File: src/rtl/fifo_rd_adapter_if.sv
// rtl/fifo_rd_adapter_if.sv - FIFO read port and output stream bundle for fifo_rd_adapter
interface fifo_rd_adapter_if #(
  parameter int DATA_WIDTH = 8
);
  logic                  fifo_empty;
  logic [DATA_WIDTH-1:0] fifo_rd_data;
  logic                  fifo_rd_en;
  logic                  m_valid;
  logic                  m_ready;
  logic [DATA_WIDTH-1:0] m_data;

  modport master (
    input  fifo_empty,
    input  fifo_rd_data,
    input  m_ready,
    output fifo_rd_en,
    output m_valid,
    output m_data
  );

  modport slave (
    output fifo_empty,
    output fifo_rd_data,
    output m_ready,
    input  fifo_rd_en,
    input  m_valid,
    input  m_data
  );
endinterface

File: src/rtl/fifo_rd_adapter.sv
// rtl/fifo_rd_adapter.sv - absorbs registered-read FIFO latency in a 2-entry buffer, presents valid/ready
module fifo_rd_adapter #(
  parameter int DATA_WIDTH = 8,
  parameter int CNT_WIDTH  = 16
) (
  input  logic                 clk,
  input  logic                 rst_n,
  fifo_rd_adapter_if.master    bus,
  input  logic                 flush,
  output logic [1:0]           level,
  output logic [CNT_WIDTH-1:0] xfer_cnt
);

  logic [DATA_WIDTH-1:0] buf_q [2];
  logic [DATA_WIDTH-1:0] buf_d [2];
  logic [1:0]            count_q;
  logic [1:0]            count_d;
  logic [1:0]            used;
  logic                  inflight_q;
  logic                  valid_q;
  logic                  pop;
  logic                  rd_en;
  logic                  wr_slot;
  logic [CNT_WIDTH-1:0]  xfer_q;

  assign pop  = valid_q & bus.m_ready;
  assign used = count_q + {1'b0, inflight_q};

  // Credit rule: a read is only issued when its returning word is guaranteed a slot.
  always_comb begin
    rd_en = 1'b0;
    if (rst_n && !flush && !bus.fifo_empty) begin
      rd_en = (used < 2'd2) || ((used == 2'd2) && pop);
    end
  end

  assign bus.fifo_rd_en = rd_en;

  // Returning word lands at slot count - pop, i.e. after the same-cycle shift.
  assign wr_slot = (count_q == 2'd2) || ((count_q == 2'd1) && !pop);
  assign count_d = count_q + {1'b0, inflight_q} - {1'b0, pop};

  always_comb begin
    buf_d[0] = buf_q[0];
    buf_d[1] = buf_q[1];
    if (pop) begin
      buf_d[0] = buf_q[1];
    end
    if (inflight_q && !flush) begin
      buf_d[wr_slot] = bus.fifo_rd_data;
    end
  end

  always_ff @(posedge clk or negedge rst_n) begin
    if (!rst_n) begin
      buf_q[0]   <= '0;
      buf_q[1]   <= '0;
      count_q    <= 2'd0;
      inflight_q <= 1'b0;
      valid_q    <= 1'b0;
      xfer_q     <= '0;
    end else begin
      buf_q[0] <= buf_d[0];
      buf_q[1] <= buf_d[1];
      if (flush) begin
        count_q    <= 2'd0;
        inflight_q <= 1'b0;
        valid_q    <= 1'b0;
        xfer_q     <= '0;
      end else begin
        count_q    <= count_d;
        inflight_q <= rd_en;
        valid_q    <= (count_d != 2'd0);
        if (pop) begin
          xfer_q <= xfer_q + CNT_WIDTH'(1);
        end
      end
    end
  end

  assign bus.m_valid = valid_q;
  assign bus.m_data  = buf_q[0];
  assign level       = count_q;
  assign xfer_cnt    = xfer_q;

endmodule

File: src/flat_wrapper.sv
// flat-port wrapper written by rule: the top's interface ports become plain ports
module fifo_rd_adapter_flat 
#(
  parameter int DATA_WIDTH = 8,
  parameter int CNT_WIDTH  = 16
)
  (clk, rst_n, flush, level, xfer_cnt, bus_fifo_empty, bus_fifo_rd_data, bus_m_ready, bus_fifo_rd_en, bus_m_valid, bus_m_data);
  fifo_rd_adapter_if #(.DATA_WIDTH(DATA_WIDTH)) bus_i ();
  input  logic clk;
  input  logic rst_n;
  input  logic flush;
  output logic [1:0] level;
  output logic [CNT_WIDTH-1:0] xfer_cnt;
  input wire logic [$bits(bus_i.fifo_empty)-1:0] bus_fifo_empty;
  input wire logic [$bits(bus_i.fifo_rd_data)-1:0] bus_fifo_rd_data;
  input wire logic [$bits(bus_i.m_ready)-1:0] bus_m_ready;
  output wire logic [$bits(bus_i.fifo_rd_en)-1:0] bus_fifo_rd_en;
  output wire logic [$bits(bus_i.m_valid)-1:0] bus_m_valid;
  output wire logic [$bits(bus_i.m_data)-1:0] bus_m_data;
  assign bus_i.fifo_empty = bus_fifo_empty;
  assign bus_i.fifo_rd_data = bus_fifo_rd_data;
  assign bus_i.m_ready = bus_m_ready;
  assign bus_fifo_rd_en = bus_i.fifo_rd_en;
  assign bus_m_valid = bus_i.m_valid;
  assign bus_m_data = bus_i.m_data;
  fifo_rd_adapter #(.DATA_WIDTH(DATA_WIDTH), .CNT_WIDTH(CNT_WIDTH)) u_core (.clk(clk), .rst_n(rst_n), .bus(bus_i), .flush(flush), .level(level), .xfer_cnt(xfer_cnt));
endmodule
File: config.mk
export PLATFORM = asap7
export DESIGN_NAME = fifo_rd_adapter_flat
export DESIGN_NICKNAME = d
export VERILOG_FILES = /design/src/rtl/fifo_rd_adapter_if.sv /design/src/rtl/fifo_rd_adapter.sv /design/src/flat_wrapper.sv
export SDC_FILE = /design/constraint.sdc
export NUM_CORES = 1
export LEC_CHECK = 0
export ABC_AREA = 1
export BUFFER_PORTS_ARGS = -buffer_cell BUFx4_ASAP7_75t_R
export CORE_AREA = 1.2 1.2 8.8 9
export CORNER = BC
export CTS_CLUSTER_SIZE = 20
export DETAILED_ROUTE_END_ITERATION = 16
export DIE_AREA = 0 0 10 10.2
export MAX_ROUTING_LAYER = M5
export PLACE_DENSITY = 0.9
export SLEW_MARGIN = 20
export SYNTH_ARGS = -nofsm -noshare
export SYNTH_HDL_FRONTEND = slang
export SYNTH_SLANG_ARGS = --single-unit
File: constraint.sdc
# times in ps, capacitances in fF
create_clock -name clk -period 390 [get_ports clk]
set_input_delay 0 -clock clk [delete_from_list [all_inputs] [get_ports clk]]
set_output_delay 0 -clock clk [all_outputs]
set_load 5 [all_outputs]
==> results of run 1 <==
==> registers in the layout, summed over array words and instances, names as in the netlist <==
register,count
u_core.xfer_cnt,16
u_core.inflight_q,1
u_core.buf_q,8
u_core.bus.m_valid,1
u_core.level,2
u_core.bus.m_data,8
==> layout by cell type, fill, tap and decap left out <==
cell | Yosys | layout
AND2x2 | 5 | 5
AND3x1 | 4 | 4
AND4x1 | 1 | 1
AOI211x1 | 10 | 10
AOI21x1 | 15 | 15
AOI221x1 | 1 | 1
BUFx12 | 0 | 1
BUFx2 | 10 | 31
BUFx4 | 0 | 40
DFFASRHQNx1 | 36 | 36
INVx1 | 33 | 33
INVx2 | 3 | 3
INVx3 | 1 | 1
INVx4 | 1 | 1
NAND2x1 | 49 | 49
NAND2x2 | 3 | 3
NAND3x1 | 4 | 4
NOR2x1 | 25 | 25
NOR2x2 | 2 | 2
NOR3x1 | 7 | 7
OA21x2 | 10 | 10
OAI21x1 | 9 | 9
OR2x2 | 1 | 1
OR4x1 | 1 | 1
TIEHIx1 | 1 | 36
XOR2x2 | 2 | 2
==> power groups by stage <==
stage / registers (mW) / logic [mW] / clock network, mW
floorplan: 0.186 / 0.176 / 0
global placement: 0.189 / 0.208 / 0
detailed placement: 0.189 / 0.210 / 0
CTS: 0.186 / 0.216 / 0.0833
global route: 0.188 / 0.225 / 0.0869
finish: 0.186 / 0.216 / 0.0828
==> how the worst min path moves through the flow <==
stage                   startpoint                    to
2_1_floorplan                rst_n       u_core.buf_q[0]
3_3_place_gp                 rst_n   u_core.xfer_cnt[15]
5_1_grt        bus_fifo_rd_data[7]  u_core.bus.m_data[7]
3_5_place_dp                 rst_n   u_core.xfer_cnt[15]
4_1_cts                bus_m_ready    u_core.xfer_cnt[0]
6_report               bus_m_ready    u_core.xfer_cnt[0]
==> logic make-up (layout without fill, tap and decap cells) <==
logic type                count (synthesis)  count (layout)
and+or+nand+nor                         102             102
buffers and inverters                    52             110
AOI/OAI and AO/OA                        45              45
DFF                                      36              36
xor gates and xnor gates                  2               2
other                                     1              36
==> final cells by class <==
class                      count  area, µm²
timing repair buffer          65       5.90
multi-input combinational    149       16.1
tie                           36       1.57
tap                           56       1.63
sequential                    36       13.6
fill                         284       15.4
inverter                      38       1.78
clock buffer                   7      0.671
==> metal layers <==
metal	global-route usage (%)	share of wire [%]	wire (µm)	up-vias
M3	15.4	51	299	114
M2	17.1	38	224	1243
M1	-	-	-	885
M5	2.97	4.7	28	0
M7	-	0	0	-
M6	-	0	0	0
M4	1.99	6.6	39	31
==> through the flow <==
step	hold WS [ps]	std cells	total power, mW	setup slack [ps]
2_1_floorplan	-16.9	273	0.362	211
3_3_place_gp	14.1	355	0.397	209
3_5_place_dp	14.4	355	0.399	208
4_1_cts	0.411	387	0.485	168
5_1_grt	0.905	387	0.500	159
6_report	1.28	387	0.484	169
==> worst min-delay path: cells and delay by family <==
| family | cells | cell delay (ps) |
|---|---|---|
| AND/OR/NAND/NOR | 2 | 24 |
| buffers and inverters | 2 | 29 |
==> run summary, run 1 <==
r2r setup slk: 203 ps
Die Y: 10.2 µm
number of global-route vias before repair: 2,271
largest net degree at the start of global routing: 37
clock tree sinks: 36
Hold Crit Depth: 4
combinational family with the most area after synthesis: simple AND/OR/NAND/NOR gates
synth unique cells: 27
DP HPWL: 429 µm
Worst Skew: 3.91 ps
Critical Path RT: 390 ps
arrival time of the worst setup path: 221 ps
max-cap violations: 0
Lkg Pwr: 19.3 nW
Die W: 10 µm
Starting DRT DRC Count: 23
drt pass-1 iters: 3
slew of the pin with the lowest slew margin: 118 ps
max_slew headroom: 63.0%
worst setup path startpoint: u_core.bus.m_valid
Switch Pwr: 0.194 mW
Crit Path Max Fanout: 14
run status: completed
final setup fails: 0
number of synthesis warnings: 1
antenna cells: 0
net count of the finished layout: 344
most frequent cell after synthesis: NAND2x1
PwrDens: 11,700 nW/µm²
Sequential Power Share: 38.4%
H-Tree Depth: 2
ys flop type: DFFASRHQNx1
CTS root buffer: BUFx2
CP cell instances: INVx3 > NAND2x2 > NOR2x1 > OR2x2 > AND4x1 > BUFx4
Worst path max stage delay: 56 ps
TritonCTS clock tree: done
stages on the worst setup path: 6
Placer Congestion: 0.568
Synth Area per Inst: 0.138 µm²
I/O Pins: 41
share of layout cells above drive strength 1: 30.2%
Period minus WS final: 221 ps
Critical Path Start Type: flip-flop
Synth Instances: 238
post-cts repair resize count: 0
Clock Pin Slew Worst Setup and Hold Paths: 24 ps
Starting Density: 57.9%
grt ovf: 0
Post-CTS Setup Inserts: 0
Area after DPL: 38.9 µm²
Async S/R FF share, synth: 100%
crit path kind: flip-flop to output pin
cell area after layout: 41.3 µm²
worst path bufs/invs: 2
Worst Reg-to-Reg Cells: 6
Die ar.: 102 µm²
post-synthesis adder-cell area fraction: 0%
clock latency on the worst-skew pair: 38 ps
top cell type's share of synthesized area: 41.6%
Final Hold Vio Count: 0
sw frac: 40.0%
vias per cell: 5.87
cell family with most CP delay: simple AND/OR/NAND/NOR gates
Simple-Gate Fraction of Synth Area: 30.6%
Via Count: 2,273
RSZ-0062 raised after global routing: false
DRT Wirelength: 591 µm
post-synthesis sequential area ratio: 41.6%
worst r2r src: u_core.level[0]
post-synthesis compound-gate area fraction: 17.6%
critical path endpoint category: output pin
Mapped Area: 32.8 µm²
fin util: 72.9%
Area contributors post-synth: DFFASRHQNx1, NAND2x1, NOR2x1
highest clock rate: 4520 MHz
#FFs+latches synth: 36
Setup crit end: bus_fifo_rd_en
Area Overhead vs Synth: 25.9%
commonest cells in the synthesized netlist: NAND2x1, DFFASRHQNx1, INVx1
GR Util All Layers: 10.0%
IO Port Bufs: 40
setup TNS: 0 ps
DRC errors left: 0
first-pass GRT wire length: 1010 µm
xor and xnor area share after synthesis: 0.977%
Core Area: 56.7 µm²
hold_buf cts: 25
post-route ant nets: 0
period utilization: 56.7%
Min-Delay Path Class: input port to flip-flop
CTS Buf Count: 5
FP Rows: 28
largest area contributor in the netlist: DFFASRHQNx1
DR WL/cell: 1.53 µm
VDD IR-drop max: 0.00323 V
Slew Limit Fails: 0
Power Internal: 0.291 mW
clk buf depth: 2
clock share of power: 17.1%
RR Endpoint: u_core.bus.m_data[5]
Worst path slowest cell: DFFASRHQNx1
Comb power frac: 44.5%
No activity file was read; power rests on OpenSTA's default activity.
==> inputs of run 2 (changes only) <==
--- a/config.mk
+++ b/config.mk
@@ -5,15 +5,15 @@
 export SDC_FILE = /design/constraint.sdc
 export NUM_CORES = 1
 export LEC_CHECK = 0
-export ABC_AREA = 1
+export ABC_AREA = 0
 export BUFFER_PORTS_ARGS = -buffer_cell BUFx4_ASAP7_75t_R
-export CORE_AREA = 1.2 1.2 8.8 9
+export CORE_AREA = 1.2 1.2 9.3 9.5
 export CORNER = BC
 export CTS_CLUSTER_SIZE = 20
 export DETAILED_ROUTE_END_ITERATION = 16
-export DIE_AREA = 0 0 10 10.2
+export DIE_AREA = 0 0 10.5 10.7
 export MAX_ROUTING_LAYER = M5
-export PLACE_DENSITY = 0.9
+export PLACE_DENSITY = 0.83
 export SLEW_MARGIN = 20
 export SYNTH_ARGS = -nofsm -noshare
 export SYNTH_HDL_FRONTEND = slang
==> constraint.sdc (replaced) <==
# times in ps, capacitances in fF
create_clock -name clk -period 190 [get_ports clk]
set_input_delay 0 -clock clk [delete_from_list [all_inputs] [get_ports clk]]
set_output_delay 0 -clock clk [all_outputs]
set_load 5 [all_outputs]
==> run 2 against run 1 <==
  * Sequential cell count is the same
  * Cell count grew 4.9%
  * Synthesized cell count grew 1.3%
  * Largest cell class unchanged
  * Critical path type is now flip-flop to flip-flop
  * Combinational power grew 63%
==> run summary, run 2 <==
most common cell after layout, fill and taps aside: BUFx4
clock latency on the worst-skew pair: 38 ps (about the same)
xor and xnor area share after synthesis: 0.502% (-0.47 points)
final setup fails: 0 (unchanged)
H-Tree Depth: 2 (unchanged)
Simple-Gate Fraction of Synth Area: 22.0% (-8.6 points)
Die ar.: 112 µm² (+10%)
Critical Path RT: 216 ps (-174 ps)
Clock Pin Slew Worst Setup and Hold Paths: 24 ps (about the same)
ys flop type: DFFASRHQNx1
crit path kind: flip-flop to flip-flop
drt pass-1 iters: 4 (+1)
post-synthesis adder-cell area fraction: 0% (unchanged)
clk buf depth: 2 (unchanged)
arrival time of the worst setup path: 209 ps (-13 ps)
Final Hold Vio Count: 0 (unchanged)
share of layout cells above drive strength 1: 40.5% (+10 points)
fin worst setup slack: 7.13 ps (-162 ps)
Lkg Pwr: 22.7 nW (+18%)
post-synthesis compound-gate area fraction: 23.5% (+5.9 points)
Filler Cells Inserted: 348 (+23%)
post-synthesis sequential area ratio: 42.7% (+1.2 points)
RSZ-0062 raised after global routing: false
Worst Skew: 2.96 ps (-0.948 ps)
Power Internal: 0.582 mW (+100%)
max-cap violations: 0 (unchanged)
Min-Delay Path Class: input port to flip-flop
Period minus WS final: 183 ps
largest area contributor in the netlist: DFFASRHQNx1
Area after DPL: 39.0 µm² (+0.49%)
CTS root buffer: BUFx2
VDD IR-drop max: 0.00552 V (+71%)
most frequent cells in the layout: BUFx4, INVx1, DFFASRHQNx1, TIEHIx1, BUFx2
DRT Wirelength: 714 µm (+21%)
top cell type's share of synthesized area: 42.7% (+1.2 points)
Critical Path Start Type: flip-flop
run status: completed
Starting Density: 49.0% (-8.8 points)
cell area after layout: 42.1 µm² (+1.9%)
Placer Congestion: 0.620 (+9.2%)
I/O Pins: 41 (unchanged)
combinational family with the most area after synthesis: compound AO/OA/AOI/OAI gates
Crit Path Max Fanout: 6 (-8)
TritonCTS clock tree: done
antenna cells: 0 (unchanged)
Synth Area per Inst: 0.133 µm² (-3.9%)
Synth Instances: 241 (+1.3%)
first-pass GRT wire length: 1170 µm (+16%)
Sequential Power Share: 33.5% (-4.9 points)
GR Util All Layers: 10.4% (+0.38 points)
critical path endpoint category: flip-flop
DR WL/cell: 1.76 µm (+15%)
Die Y: 10.7 µm (+4.9%)
max_slew headroom: 70.3% (+7.3 points)
commonest cells in the synthesized netlist: INVx1, DFFASRHQNx1, AO21x1
Via Count: 2,695 (+19%)
#FFs+latches synth: 36 (unchanged)
Die W: 10.5 µm (+5.0%)
post-route ant nets: 0 (unchanged)
sw frac: 33.5% (-6.5 points)
clock tree sinks: 36 (unchanged)
Switch Pwr: 0.293 mW (+51%)
pre-CTS worst setup slack: 13.4 ps (-194 ps)
clock share of power: 26.1% (+9.0 points)
Comb power frac: 40.4% (-4.1 points)
highest clock rate: 5470 MHz
number of synthesis warnings: 1 (unchanged)
Mapped Area: 31.9 µm² (-2.7%)
PwrDens: 20,800 nW/µm² (+77%)
slew of the pin with the lowest slew margin: 94.9 ps (-23.4 ps)
Async S/R FF share, synth: 100% (unchanged)
largest net degree at the start of global routing: 37 (unchanged)
Core Area: 65.2 µm² (+15%)
Slew Limit Fails: 0 (unchanged)
max FFs per register: 16 (unchanged)
fin util: 64.7% (-8.2 points)
synth unique cells: 30 (+11%)
vias per cell: 6.64 (+13%)
DRC errors left: 0 (unchanged)
CTS Buf Count: 5 (unchanged)
Area Overhead vs Synth: 31.9%
Starting DRT DRC Count: 64 (+180%)
period utilization: 96.2%
net count of the finished layout: 358 (+4.1%)
number of global-route vias before repair: 2,551 (+12%)
DP HPWL: 496 µm (+16%)
grt ovf: 0 (unchanged)
Area contributors post-synth: DFFASRHQNx1, AO21x1, INVx1
setup TNS: 0 ps (unchanged)
IO Port Bufs: 40 (unchanged)
most frequent cell after synthesis: INVx1
FP Rows: 30 (+7.1%)
==> run 2: final timing paths <==
path | startpoint | end | slack (ps) | depth (start not counted)
min in group asynchronous | rst_n | u_core.xfer_cnt[14] | 10 | 4
hold / removal | bus_fifo_empty | u_core.inflight_q | 4 | 4
setup reg to reg | u_core.xfer_cnt[1] | u_core.xfer_cnt[6] | 7 | 5
hold reg to reg | u_core.buf_q[3] | u_core.buf_q[3] | 41 | 1
max in group asynchronous | rst_n | u_core.level[0] | 159 | 4
setup / recovery | u_core.xfer_cnt[1] | u_core.xfer_cnt[6] | 7 | 5
==> run 2: critical path, stage by stage, from the launching register on <==
cell and delay (ps):
DFFASRHQNx1 51, OR2x2 23, OR5x1 47, BUFx3 22, OAI21x1 9, AND3x1 18
==> run 2: final cells by class <==
type | count | area, µm² | share of cell area [%]
clock buffer | 8 | 1.01 | 2.39
inverter | 41 | 1.91 | 4.53
multi-input combinational | 143 | 14.7 | 34.9
sequential | 36 | 13.6 | 32.4
tap | 60 | 1.75 | 4.15
tie | 36 | 1.57 | 3.74
timing repair buffer | 82 | 7.55 | 17.9
==> run 2: timing repair <==
action	CTS	global route
pin swaps	1	2
resized for setup	4	1
endpoints found under the setup margin	1	1
hold buffers	19	2
hold endpoints to repair	57	2
setup buffers	6	0
==> run 2: per-stage QoR <==
| stage | total power [mW] | std cells | hold WS (ps) |
|---|---|---|---|
| detailed placement | 0.638 | 372 | 19.5 |
| global route | 0.901 | 406 | 2.61 |
| global placement | 0.633 | 372 | 19.8 |
| finish | 0.876 | 406 | 3.69 |
| floorplan | 0.577 | 276 | -16.9 |
| CTS | 0.877 | 405 | 0.0652 |
==> run 2: power by group through the flow <==
stage          combinational, mW  clock (mW)  sequential [mW]
2_1_floorplan              0.277           0            0.300
3_3_place_gp               0.332           0            0.302
3_5_place_dp               0.335           0            0.303
4_1_cts                    0.356       0.228            0.294
5_1_grt                    0.369       0.237            0.295
6_report                   0.353       0.229            0.293
==> run 2: routing by layer <==
layer	track usage, %	vias to the layer above	wire, µm
M7	-	-	0
M2	16.9	1466	247
M3	17.2	185	365
M5	2.81	0	36
M6	-	0	0
M4	1.65	39	64
M1	-	1005	-
==> run 2: kinds of logic after synthesis <==
group	count (synthesis)
AO/OA/AOI/OAI	69
XOR/XNOR	1
buffers and inverters	61
flip-flops	36
other	1
AND/OR/NAND/NOR	73
==> inputs of run 3 (changes only) <==
--- a/config.mk
+++ b/config.mk
@@ -6,14 +6,17 @@
 export NUM_CORES = 1
 export LEC_CHECK = 0
 export ABC_AREA = 0
-export BUFFER_PORTS_ARGS = -buffer_cell BUFx4_ASAP7_75t_R
-export CORE_AREA = 1.2 1.2 9.3 9.5
+export CELL_PAD_IN_SITES_DETAIL_PLACEMENT = 1
+export CELL_PAD_IN_SITES_GLOBAL_PLACEMENT = 2
+export CORE_AREA = 1.2 1.2 10.6 10.8
 export CORNER = BC
 export CTS_CLUSTER_SIZE = 20
 export DETAILED_ROUTE_END_ITERATION = 16
-export DIE_AREA = 0 0 10.5 10.7
+export DIE_AREA = 0 0 11.8 12
+export DONT_BUFFER_PORTS = 1
+export GPL_ROUTABILITY_DRIVEN = 0
 export MAX_ROUTING_LAYER = M5
-export PLACE_DENSITY = 0.83
+export PLACE_DENSITY = 0.85
 export SLEW_MARGIN = 20
 export SYNTH_ARGS = -nofsm -noshare
 export SYNTH_HDL_FRONTEND = slang
==> run 3 against run 2 <==
  * Register-to-register slack got worse by 4 ps
  * Cell count decreased by 2.2%
  * Critical path depth increased by 1
  * Utilization decreased by 19 points
  * The run now ends with negative setup slack unresolved
  * Clock power decreased by 22%
  * Total power decreased by 12%
  * Cell area decreased by 5.2%
  * Sequential share of layout area increased by 1.8 points
  * Setup slack got worse by 11 ps
  * Sequential cell count unchanged
  * Count of clock-buffer cells in the layout decreased by 1
  * Sequential power about the same
==> run summary, run 3 (synthesized netlist as in run 2, its figures left out) <==
IO Port Bufs: 0 (-100%)
Min-Delay Path Class: input port to async pin
CTS Buf Count: 5 (unchanged)
GR Util All Layers: 8.83% (-1.6 points)
register area: 13.6 µm² (unchanged)
Die ar.: 142 µm² (+26%)
RSZ-0062 raised after global routing: true
period utilization: 102% (+6.0 points)
Power Total: 0.772 mW (-12%)
Period minus WS final: 194 ps (+11.4 ps)
largest net degree at the start of global routing: 29 (-22%)
Slew Limit Fails: 0 (unchanged)
clk buf depth: 2 (unchanged)
Worst path slowest cell: DFFASRHQNx1
slew of the pin with the lowest slew margin: 97.4 ps (+2.47 ps)
FP Rows: 35 (+17%)
critical path endpoint category: output pin
Die Y: 12 µm (+12%)
share of layout cells above drive strength 1: 37.0% (-3.5 points)
pre-CTS worst setup slack: 11.7 ps (-1.67 ps)
Via Count: 2,603 (-3.4%)
most used cell along the critical path: OA211x2
Multi-input gate area: 14.7 µm² (unchanged)
most common cell after layout, fill and taps aside: BUFx2
DP HPWL: 522 µm (+5.3%)
Lkg Pwr: 20.5 nW (-9.7%)
CTS root buffer: BUFx2
arrival time of the worst setup path: 194 ps (-14 ps)
Starting DRT DRC Count: 68 (+6.3%)
DRC errors left: 0 (unchanged)
net count of the finished layout: 340 (-5.0%)
Critical Path Start Type: flip-flop
antenna cells: 0 (unchanged)
fin worst setup slack: -4.25 ps (-11.4 ps)
Critical Path RT: 190 ps (-26 ps)
Die W: 11.8 µm (+12%)
H-Tree Depth: 2 (unchanged)
VDD IR-drop max: 0.00514 V (-7.0%)
CP cell instances: INVx6 > BUFx12f > OA211x2 > NAND2x1 > OA211x2 > BUFx6f
max FFs per register: 16 (unchanged)
first-pass GRT wire length: 1240 µm (+5.8%)
max_slew headroom: 69.6% (-0.77 points)
I/O Pins: 41 (unchanged)
Crit Path Max Fanout: 5 (-1)
most frequent cells in the layout: BUFx2, INVx1, DFFASRHQNx1, TIEHIx1, BUFx3
run status: finished, violations left
Filler Cells Inserted: 612 (+76%)
Area Overhead vs Synth: 25.1%
placed cell count: 349 (-6.2%)
clock tree sinks: 36 (unchanged)
max-cap violations: 0 (unchanged)
Worst Skew: 3.51 ps (+0.547 ps)
Worst Reg-to-Reg Cells: 6 (+1)
Clock Pin Slew Worst Setup and Hold Paths: 25 ps (about the same)
PwrDens: 19,300 nW/µm² (-7.0%)
vias per cell: 6.56 (-1.2%)
failing checks: negative setup slack
Core Area: 88.3 µm² (+35%)
clock latency on the worst-skew pair: 38 ps (about the same)
TritonCTS clock tree: done
Final Hold Vio Count: 0 (unchanged)
drt pass-1 iters: 4 (unchanged)
Starting Density: 36.2% (-13 points)
Worst path max stage delay: 58 ps (+8 ps)
number of global-route vias before repair: 2,426 (-4.9%)
crit path kind: flip-flop to output pin
post-route ant nets: 0 (unchanged)
DRT Wirelength: 794 µm (+11%)
final setup fails: 1 (+1)
DR WL/cell: 2.00 µm (+14%)
grt ovf: 0 (unchanged)
fin util: 45.3% (-19 points)
highest clock rate: 5150 MHz (-5.9%)
Finished Layout Cells: 397 (-2.2%)
-- run 3: changes by cell type in the layout (fill, tap and decap cells not counted) --
cell / previous run / this run
BUFx12: 2 / 0
BUFx12f: 0 / 1
BUFx2: 26 / 41
BUFx3: 20 / 25
BUFx4: 39 / 0
BUFx8: 1 / 2
-- run 3: worst paths after layout --
path,from,end,slack [ps]
max,u_core.level[0],bus_fifo_rd_en,-4
max in group asynchronous,rst_n,u_core.xfer_cnt[1],133
min reg2reg,u_core.buf_q[3],u_core.buf_q[3],40
max reg2reg,u_core.level[0],u_core.bus.m_data[0],3
min,rst_n,u_core.xfer_cnt[10],1
min in group clk,bus_m_ready,u_core.xfer_cnt[0],1
-- run 3: where the power goes --
group          internal [mW]  leakage (nW)  switching, mW  total [mW]
registers              0.275          3.83         0.0196       0.295
clock network         0.0828         0.522         0.0953       0.178
logic                  0.130          16.2          0.169       0.299
total                  0.488          20.5          0.283       0.772
-- run 3: repair_timing --
item,4_1_cts,5_1_grt
setup buffers,4,1
pin swaps,2,1
hold buffers,35,0
gates cloned,1,0
setup endpoints to repair,1,1
hold endpoints to repair,71,0
resized for setup,4,0
-- run 3: through the flow --
stage	hold slack (ps)	TNS (ps)	cell area (µm²)
floorplan	-16.9	0	33.5
global placement	-15.0	0	36.0
detailed placement	-14.8	0	36.0
CTS	0.514	-4.93	39.9
global route	0.457	-11.3	39.9
finish	0.986	-4.25	39.9
-- run 3: metal layers --
layer	GRT usage, %	share of wire [%]	wire length [µm]	up-vias
M7	-	0	0	-
M3	13.3	49	389	136
M4	1.82	8.9	71	23
M1	-	-	-	968
M2	16.4	39	311	1476
M5	1.56	2.6	21	0
M6	-	0	0	0
-- run 3: final cells by class --
type | instances | share of cell area (%)
Sequential cell | 36 | 34.2
Multi-Input combinational cell | 143 | 36.8
Inverter | 41 | 4.78
Clock buffer | 7 | 1.79
Tie cell | 36 | 3.94
Tap cell | 70 | 5.11
Timing Repair Buffer | 64 | 13.4
-- run 3: critical path: cells and delay by family, from the launching register on --
kind | cells | cell delay [ps]
buf+inv | 3 | 40
simple gates | 1 | 6
flops | 1 | 58
compound gates | 2 | 50
